### src/rtl/decode.sv
// MIPS decode stage: register file with M/W forwarding, branch/jump
// resolution driving NPC, immediate extension and the D/E pipeline register.
module decode (
    input  logic        clk,
    input  logic        reset,
    input  logic [31:0] D_PC,
    input  logic [31:0] D_Ins,
    input  logic [31:0] F_PC,
    input  logic        E_Flush,
    input  logic [4:0]  M_A3,
    input  logic [31:0] M_WD,
    input  logic        W_WE,
    input  logic [4:0]  W_A3,
    input  logic [31:0] W_WD,
    output logic [31:0] NPC,
    output logic [4:0]  D_rs,
    output logic [4:0]  D_rt,
    output logic [31:0] E_PC,
    output logic [31:0] E_Ins,
    output logic [31:0] E_RS,
    output logic [31:0] E_RT,
    output logic [31:0] E_EXT,
    output logic [4:0]  E_A3
);

    localparam int unsigned DW = 32;
    localparam int unsigned AW = 5;
    localparam int unsigned NREG = 32;

    localparam logic [5:0] OP_RTYPE = 6'h00;
    localparam logic [5:0] OP_J     = 6'h02;
    localparam logic [5:0] OP_JAL   = 6'h03;
    localparam logic [5:0] OP_BEQ   = 6'h04;
    localparam logic [5:0] OP_ORI   = 6'h0D;
    localparam logic [5:0] OP_LUI   = 6'h0F;
    localparam logic [5:0] OP_LW    = 6'h23;
    localparam logic [5:0] OP_SW    = 6'h2B;
    localparam logic [5:0] FN_JR    = 6'h08;
    localparam logic [5:0] FN_ADDU  = 6'h21;
    localparam logic [5:0] FN_SUBU  = 6'h23;

    logic [DW-1:0] r_grf [NREG];

    logic [DW-1:0] r_e_pc, r_e_ins, r_e_rs, r_e_rt, r_e_ext;
    logic [AW-1:0] r_e_a3;

    logic [5:0]    w_op, w_funct;
    logic [AW-1:0] w_rs_a, w_rt_a, w_rd_a;
    logic [15:0]   w_imm;
    logic [25:0]   w_index;
    logic          w_addu, w_subu, w_jr, w_ori, w_lui, w_lw, w_sw, w_beq, w_j, w_jal;
    logic [DW-1:0] w_rs_v, w_rt_v, w_sext, w_ext, w_npc;
    logic [AW-1:0] w_a3;

    // Field extraction and opcode decode; anything unlisted falls out as a nop.
    always_comb begin
        w_op    = D_Ins[31:26];
        w_rs_a  = D_Ins[25:21];
        w_rt_a  = D_Ins[20:16];
        w_rd_a  = D_Ins[15:11];
        w_funct = D_Ins[5:0];
        w_imm   = D_Ins[15:0];
        w_index = D_Ins[25:0];

        w_addu = (w_op == OP_RTYPE) && (w_funct == FN_ADDU);
        w_subu = (w_op == OP_RTYPE) && (w_funct == FN_SUBU);
        w_jr   = (w_op == OP_RTYPE) && (w_funct == FN_JR);
        w_ori  = (w_op == OP_ORI);
        w_lui  = (w_op == OP_LUI);
        w_lw   = (w_op == OP_LW);
        w_sw   = (w_op == OP_SW);
        w_beq  = (w_op == OP_BEQ);
        w_j    = (w_op == OP_J);
        w_jal  = (w_op == OP_JAL);
    end

    // Operand select: $0, then M forward, then same-cycle W bypass, then GRF.
    always_comb begin
        w_rs_v = '0;
        w_rt_v = '0;
        if (w_rs_a == '0)
            w_rs_v = '0;
        else if (M_A3 == w_rs_a)
            w_rs_v = M_WD;
        else if (W_WE && (W_A3 == w_rs_a))
            w_rs_v = W_WD;
        else
            w_rs_v = r_grf[w_rs_a];

        if (w_rt_a == '0)
            w_rt_v = '0;
        else if (M_A3 == w_rt_a)
            w_rt_v = M_WD;
        else if (W_WE && (W_A3 == w_rt_a))
            w_rt_v = W_WD;
        else
            w_rt_v = r_grf[w_rt_a];
    end

    // Immediate extension, destination register and next-PC selection.
    always_comb begin
        w_sext = {{16{w_imm[15]}}, w_imm};

        w_ext = '0;
        if (w_ori)
            w_ext = {16'h0000, w_imm};
        else if (w_lw || w_sw || w_beq)
            w_ext = w_sext;
        else if (w_lui)
            w_ext = {w_imm, 16'h0000};

        w_a3 = '0;
        if (w_addu || w_subu)
            w_a3 = w_rd_a;
        else if (w_ori || w_lw || w_lui)
            w_a3 = w_rt_a;
        else if (w_jal)
            w_a3 = AW'(31);

        w_npc = F_PC + DW'(4);
        if (w_beq && (w_rs_v == w_rt_v))
            w_npc = D_PC + DW'(4) + {w_sext[29:0], 2'b00};
        else if (w_j || w_jal)
            w_npc = {D_PC[31:28], w_index, 2'b00};
        else if (w_jr)
            w_npc = w_rs_v;
    end

    // Register file; $0 is never written so it always reads as zero.
    always_ff @(posedge clk or negedge reset) begin
        if (!reset) begin
            for (int i = 0; i < int'(NREG); i++)
                r_grf[i] <= '0;
        end else if (W_WE && (W_A3 != '0)) begin
            r_grf[W_A3] <= W_WD;
        end
    end

    // D/E pipeline register; flush inserts an all-zero bubble.
    always_ff @(posedge clk or negedge reset) begin
        if (!reset) begin
            r_e_pc  <= '0;
            r_e_ins <= '0;
            r_e_rs  <= '0;
            r_e_rt  <= '0;
            r_e_ext <= '0;
            r_e_a3  <= '0;
        end else if (E_Flush) begin
            r_e_pc  <= '0;
            r_e_ins <= '0;
            r_e_rs  <= '0;
            r_e_rt  <= '0;
            r_e_ext <= '0;
            r_e_a3  <= '0;
        end else begin
            r_e_pc  <= D_PC;
            r_e_ins <= D_Ins;
            r_e_rs  <= w_rs_v;
            r_e_rt  <= w_rt_v;
            r_e_ext <= w_ext;
            r_e_a3  <= w_a3;
        end
    end

    assign NPC   = w_npc;
    assign D_rs  = w_rs_a;
    assign D_rt  = w_rt_a;
    assign E_PC  = r_e_pc;
    assign E_Ins = r_e_ins;
    assign E_RS  = r_e_rs;
    assign E_RT  = r_e_rt;
    assign E_EXT = r_e_ext;
    assign E_A3  = r_e_a3;

endmodule

### config.mk
export PLATFORM = asap7
export DESIGN_NAME = decode
export DESIGN_NICKNAME = d
export VERILOG_FILES = /design/src/rtl/decode.sv
export SDC_FILE = /design/constraint.sdc
export NUM_CORES = 2
export LEC_CHECK = 0
export BUFFER_PORTS_ARGS = -buffer_cell BUFx2_ASAP7_75t_R
export CORE_UTILIZATION = 40
export CORNER = WC
export CTS_BUF_LIST = BUFx16f_ASAP7_75t_R
export CTS_CLUSTER_DIAMETER = 8
export DETAILED_ROUTE_END_ITERATION = 8
export PLACE_DENSITY = 0.63
export SYNTH_ARGS = -nofsm -noshare
export SYNTH_HDL_FRONTEND = slang
export SYNTH_SLANG_ARGS = --single-unit
### constraint.sdc
# times in ps, capacitances in fF
create_clock -name clk -period 800 [get_ports clk]
set_clock_uncertainty 10 [all_clocks]
set_input_delay 80 -clock clk [delete_from_list [all_inputs] [get_ports clk]]
set_output_delay 80 -clock clk [all_outputs]
set_load 2 [all_outputs]
### After elaboration in Yosys (flattened, before gate mapping)

Cells that the tools add are included.

| operators by class | value |
|---|---|
| $add $sub $neg | 3 |
| order comparisons | 4 |
| equal/unequal tests | 15 |
| muxes and demuxes | 30 |
| bitwise operators | 3 |
| reductions and logical operators | 18 |

Operator list:

| operator | number |
|---|---|
| $bwmux W1024 | 1 |
| $mux W32 | 22 |
| $bmux W32 S5 | 2 |
| $demux W32 S5 | 1 |
| $add A32 B3 Y32 const B | 2 |
| $add A32 B32 Y32 | 1 |
| $eq A32 B32 Y1 | 1 |
| $eq A6 B6 Y1 const B | 4 |
| $eq A5 B5 Y1 | 4 |
| $mux W5 | 4 |
| $eq A6 B4 Y1 const B | 3 |
| $ge A6 B6 Y1 const B | 3 |
| $not A5 Y6 | 3 |
| $eq A6 B2 Y1 const B | 2 |
| $logic_not A5 Y1 | 2 |
| $logic_and A1 B1 Y1 | 8 |
| $eq A6 B3 Y1 const B | 1 |
| $logic_not A6 Y1 | 1 |
| $logic_or A1 B1 Y1 | 6 |
| $lt A6 B1 Y1 const B | 1 |
| $reduce_bool A5 Y1 | 1 |

| word-level totals | value |
|---|---|
| register bits | 1,189 |
| output and inout port bits | 207 |

### Logic depth before layout (Yosys ltp)

| depth | value |
|---|---|
| depth after elaboration | 10 |
| mapped depth | 19 |
| depth with buffers taken out | 14 |

### Worst setup path before layout

OpenSTA, ideal clock, no wires.

| timing | value |
|---|---|
| path kind | input port to output port |
| start point | in D_Ins[21] |
| end point | out NPC[19] |
| data arrival time | 807.3 ps |
| required time | 710.0 ps |
| setup slack | -97.3 ps |
| stages | 17 |
| path through | BUFx6f BUFx6f BUFx4f BUFx3 BUFx2 OA211x2 OA33x2 AO21x1 AOI21x1 XNOR2x2 NOR2x1 AND5x1 AND4x1 BUFx3 BUFx6f AO21x1 OA21x2 |

| on the way | value |
|---|---|
| cells in the longest elaborated chain, start to end | 10 |
| elaborated cells between the ends (all ways) | 16 |
| classes of those cells | eq/ne (3); mux (9); bitwise (1); reduce/logical (3) |

Ends and longest elaborated chain:

| what | line | text |
|---|---|---|
| from (decl) | 7 | `input logic [31:0] D_Ins,` |
| $not A5 Y6 (not written as such) | 88 | `w_rs_v = r_grf[w_rs_a];` |
| $bmux W32 S5 | 88 |  |
| $mux W32 (not written as such) (2 in a row) | 88 |  |
| $mux W32 | 85 | `else if (W_WE && (W_A3 == w_rs_a))` |
| $mux W32 | 83 | `else if (M_A3 == w_rs_a)` |
| $mux W32 (*) | 81 | `if (w_rs_a == '0)` |
| $eq A32 B32 Y1 / $mux W32 (equally long branches) | 121, 125 |  |
| $logic_and A1 B1 Y1 / $mux W32 (equally long branches) | 121, 123 |  |
| $mux W32 (*) | 121 | `if (w_beq && (w_rs_v == w_rt_v))` |
| to (decl) | 15 | `output logic [31:0] NPC,` |

Every way passes the cells marked *; elsewhere a longest branch is shown, timed or not. The select of a mux whose other input is x is not followed.

### Worst setup path after layout

| timing | value |
|---|---|
| start point | in D_Ins[21] |
| end point | out NPC[2] |

The elaborated chain is that of the path after synthesis.

==> out/results.md <==
* post-detailed-route DRC marker count: 0
* biggest cell delay along the critical path: 81 ps
* Clock Sinks: 1157
* average detailed-routed wire length per instance: 3.37 µm
* required arrival time at the worst endpoint: 710 ps
* number of clock buffers inserted by TritonCTS: 105
* setup repair after global routing missed its margin: true
* die boundary width: 54.4 µm
* number of vias in the routed layout: 95910
* placed insts: 11354
* ranking of synthesized cells by area: DFFASRHQNx1, AO21x1, OA211x2
* Top Layer Used: M6
* Nets: 11185
* maximum number of pins on one net before global-route repair: 82
* startpoint kind of the worst setup timing path: input port
* Worst path slowest cell: AND5x2
* Slew Viols, Final: 27
* maxcap violations: 0
* ys async rst share: 100%
* GRT Overall Usage: 15.3%
* Sequential Power Share: 35.9%
* share of layout cells above drive strength 1: 35.7%
* commonest non-fill, non-tap cells in the layout: BUFx2, AO21x1, DFFASRHQNx1, TIEHIx1, NOR2x1
* Area Growth Syn to Fin: 21.0%
* clk root buf: BUFx16f
* floorplan die height: 54.4 µm
* antenna-violating nets left: 0
* fill count: 13692
* total routed wire length on the M2 layer: 12400 µm
* maximum clock insertion buffer count: 3
* number of search-and-repair iterations in the first detailed-routing pass: 6
* violations in the final reports: max-slew violations, negative setup slack
* Synth Warn #: 1
* peak clock frequency supported by timing: 0.953 GHz
* final core utilization: 48.8%
* hold_ws: 16.3 ps
* final wirelength: 39300 µm
* outcome: complete, but fails checks
* CP max FO: 24
* area post-placement: 1270 µm²
* first-pass GRT wire length: 54300 µm
* standard-cell row count: 193
* kind of capture point of the worst setup path: output port
* routed length on M4: 7270 µm
* global route overflow: 0
* number of hold-slack violations in the final timing report: 0
* dominant register cell in the synthesized netlist: DFFASRHQNx1
* time the worst path needs with I/O delays and setup: 1049 ps
* die area: 2960 µm²
* number of standard cells after synthesis: 8488
* total non-filler cell area in the finished layout: 1330 µm²
* Post-Synthesis Cell Area: 1100 µm²
* most common cell after layout, fill and taps aside: BUFx2
* switching power summed over all nets: 1.72 mW
* detailed placer's ending HPWL: 27300 µm
* proportion of netlist area held by the largest area contributor: 39.9%
* clock transition at the registers of the reported paths: 23 ps
* number of antenna diodes: 0
* weighted congestion reported at the end of routability-driven placement: 0.645
* number of standard cells in the layout, taps in and fillers out: 11680
* transition at the pin with the smallest max-transition slack: 331 ps
* worst slew slack as a fraction of its limit: -3.51%
* endpoints failing setup: 32
* post-synthesis cell type count: 51
* number of levels the H-tree was split into: 3
* portion of total power attributed to the clock network: 28.9%
* setup ws final: -249 ps
* library cell occupying the most area in the post-synthesis netlist: DFFASRHQNx1
* initial cell density of the core: 40.3%
* cell class contributing the biggest share of worst-path delay: simple AND/OR/NAND/NOR gates
* Lkg Pwr: 12800 nW
* source-to-sink clock delay at the later pin of the worst-skew pair: 147 ps
* power per unit of standard cell area: 3830 nW/µm²
* Crit path arrival time: 959 ps
* TritonCTS clock tree: done
* boundary pin count: 381
* worst min path class: input port to flip-flop
* Internal Pwr Total: 3.37 mW
* Post-Synthesis Mean Instance Area: 0.130 µm²
* category of the critical setup timing path: input port to output port
* M3 WL: 18400 µm
* #FFs+latches synth: 1157
* buffers added on ports: 380
* drt via density: 8.21
* Worst IR Drop VDD: 2.94 mV
* worst path cell trace: BUFx8 > BUFx6f > BUFx6f > BUFx6f > NAND2x1 > OA211x2 > OR3x1 > AO21x1 > OA211x2 > OR3x1 > AO32x1 > XNOR2x2 > AND4x1 > AND5x2 > AOI211x1 > OR3x1 > BUFx3
* Bufs and invs on worst path: 5
* part of the Yosys area used for sequential elements: 39.9%
* period utilisation layout: 131%
* Combinational Power Share: 35.2%
* number of global-route vias before repair: 80366
* DRC marker count from the first detailed-route iteration: 2988
* switching portion of total power: 33.7%
* total power draw: 5.10 mW
* Core Box Area: 2730 µm²
[cell type report]
cell class | count | area (µm²) | area share [%]
multi-input combinational | 5799 | 567 | 42.6
inverter | 712 | 31.7 | 2.38
tap | 581 | 16.9 | 1.27
timing repair buffer | 2078 | 175 | 13.1
tie | 1157 | 50.6 | 3.80
clock inverter | 90 | 18.3 | 1.37
clock buffer | 106 | 34.0 | 2.55
sequential | 1157 | 439 | 32.9
[cell usage after synthesis (22+ instances only)]
cell         instances
OA211x2            872
AOI21x1             28
BUFx2              690
OA21x2             263
OAI21x1             34
AND4x1              29
BUFx3               85
OR3x1              322
NAND2x1            909
DFFASRHQNx1       1157
AND2x2             292
AOI22x1             22
AO221x1             67
OR4x1               33
AND3x1             159
NOR2x1            1086
BUFx6f              22
OR2x2               36
AO21x1            1339
INVx1              708
XNOR2x2             73
AO32x1              38
XOR2x2              64
[stage by stage]
step | setup slack, ps | TNS, ps
after floorplan | -48.8 | -1093
after global placement | -218 | -6568
after detailed placement | -225 | -6614
after CTS | -247 | -7522
after global routing | -257 | -7787
final | -249 | -7310
[worst reg2reg max path: cells and delay by family, from the launching register on]
kind | cells | stage delay [ps]
simple gates | 2 | 61
buf+inv | 4 | 131
compound gates | 5 | 234
flops | 1 | 101
[flip-flops by register name, indices dropped and copies added (netlist names)]
register  count
E_RS         32
r_grf       992
E_Ins        32
E_PC         32
E_EXT        32
E_RT         32
E_A3          5
[power by group through the flow]
stage / combinational [mW] / sequential (mW) / clock (mW)
4_1_cts: 1.77 / 1.83 / 1.48
2_1_floorplan: 1.21 / 1.86 / 0
3_3_place_gp: 1.73 / 1.84 / 0
5_1_grt: 1.86 / 1.85 / 1.53
6_report: 1.80 / 1.83 / 1.48
3_5_place_dp: 1.75 / 1.85 / 0
[kinds of logic (layout without fill, tap and decap cells)]
logic type | after synthesis | after routing | synth area share, %
adder cells (fa/ha/maj) | 10 | 10 | 0.126
buffers and inverters | 1531 | 2986 | 8.69
flip-flops | 1157 | 1157 | 39.9
AO/OA/AOI/OAI | 2758 | 2758 | 26.1
other | 1 | 1157 | 0.00397
AND/OR/NAND/NOR | 2893 | 2893 | 23.2
XOR/XNOR | 138 | 138 | 2.01
[worst paths after layout]
check,endpoint,start,cells after the start,slack (ps)
hold reg to reg,r_grf[380]$_DFFE_PN0P_,r_grf[380]$_DFFE_PN0P_,2,103
max in group asynchronous,r_grf[67]$_DFFE_PN0P_,reset,5,527
setup / recovery,NPC[2],D_Ins[21],17,-249
min in group asynchronous,r_grf[781]$_DFFE_PN0P_,reset,4,25
setup reg to reg,E_RS[17]$_DFF_PN0_,r_grf[849]$_DFFE_PN0P_,11,228
hold / removal,E_Ins[13]$_DFF_PN0_,D_Ins[13],3,16
[metal layers]
metal / GRT usage (%) / vias up
M2: 35.2 / 53334
M6: 0.140 / 0
M4: 6.54 / 750
M7: 0 / -
M3: 30.3 / 9198
M1: - / 32599
M5: 3.09 / 29
[repair_timing]
action,CTS,global route
setup endpoints to repair,32,32
hold buffers,115,0
endpoints found under the hold margin,152,0
pin swaps,10,18
setup buffers,1,6
cloned,2,4
Power figures use the tool's default switching activity.
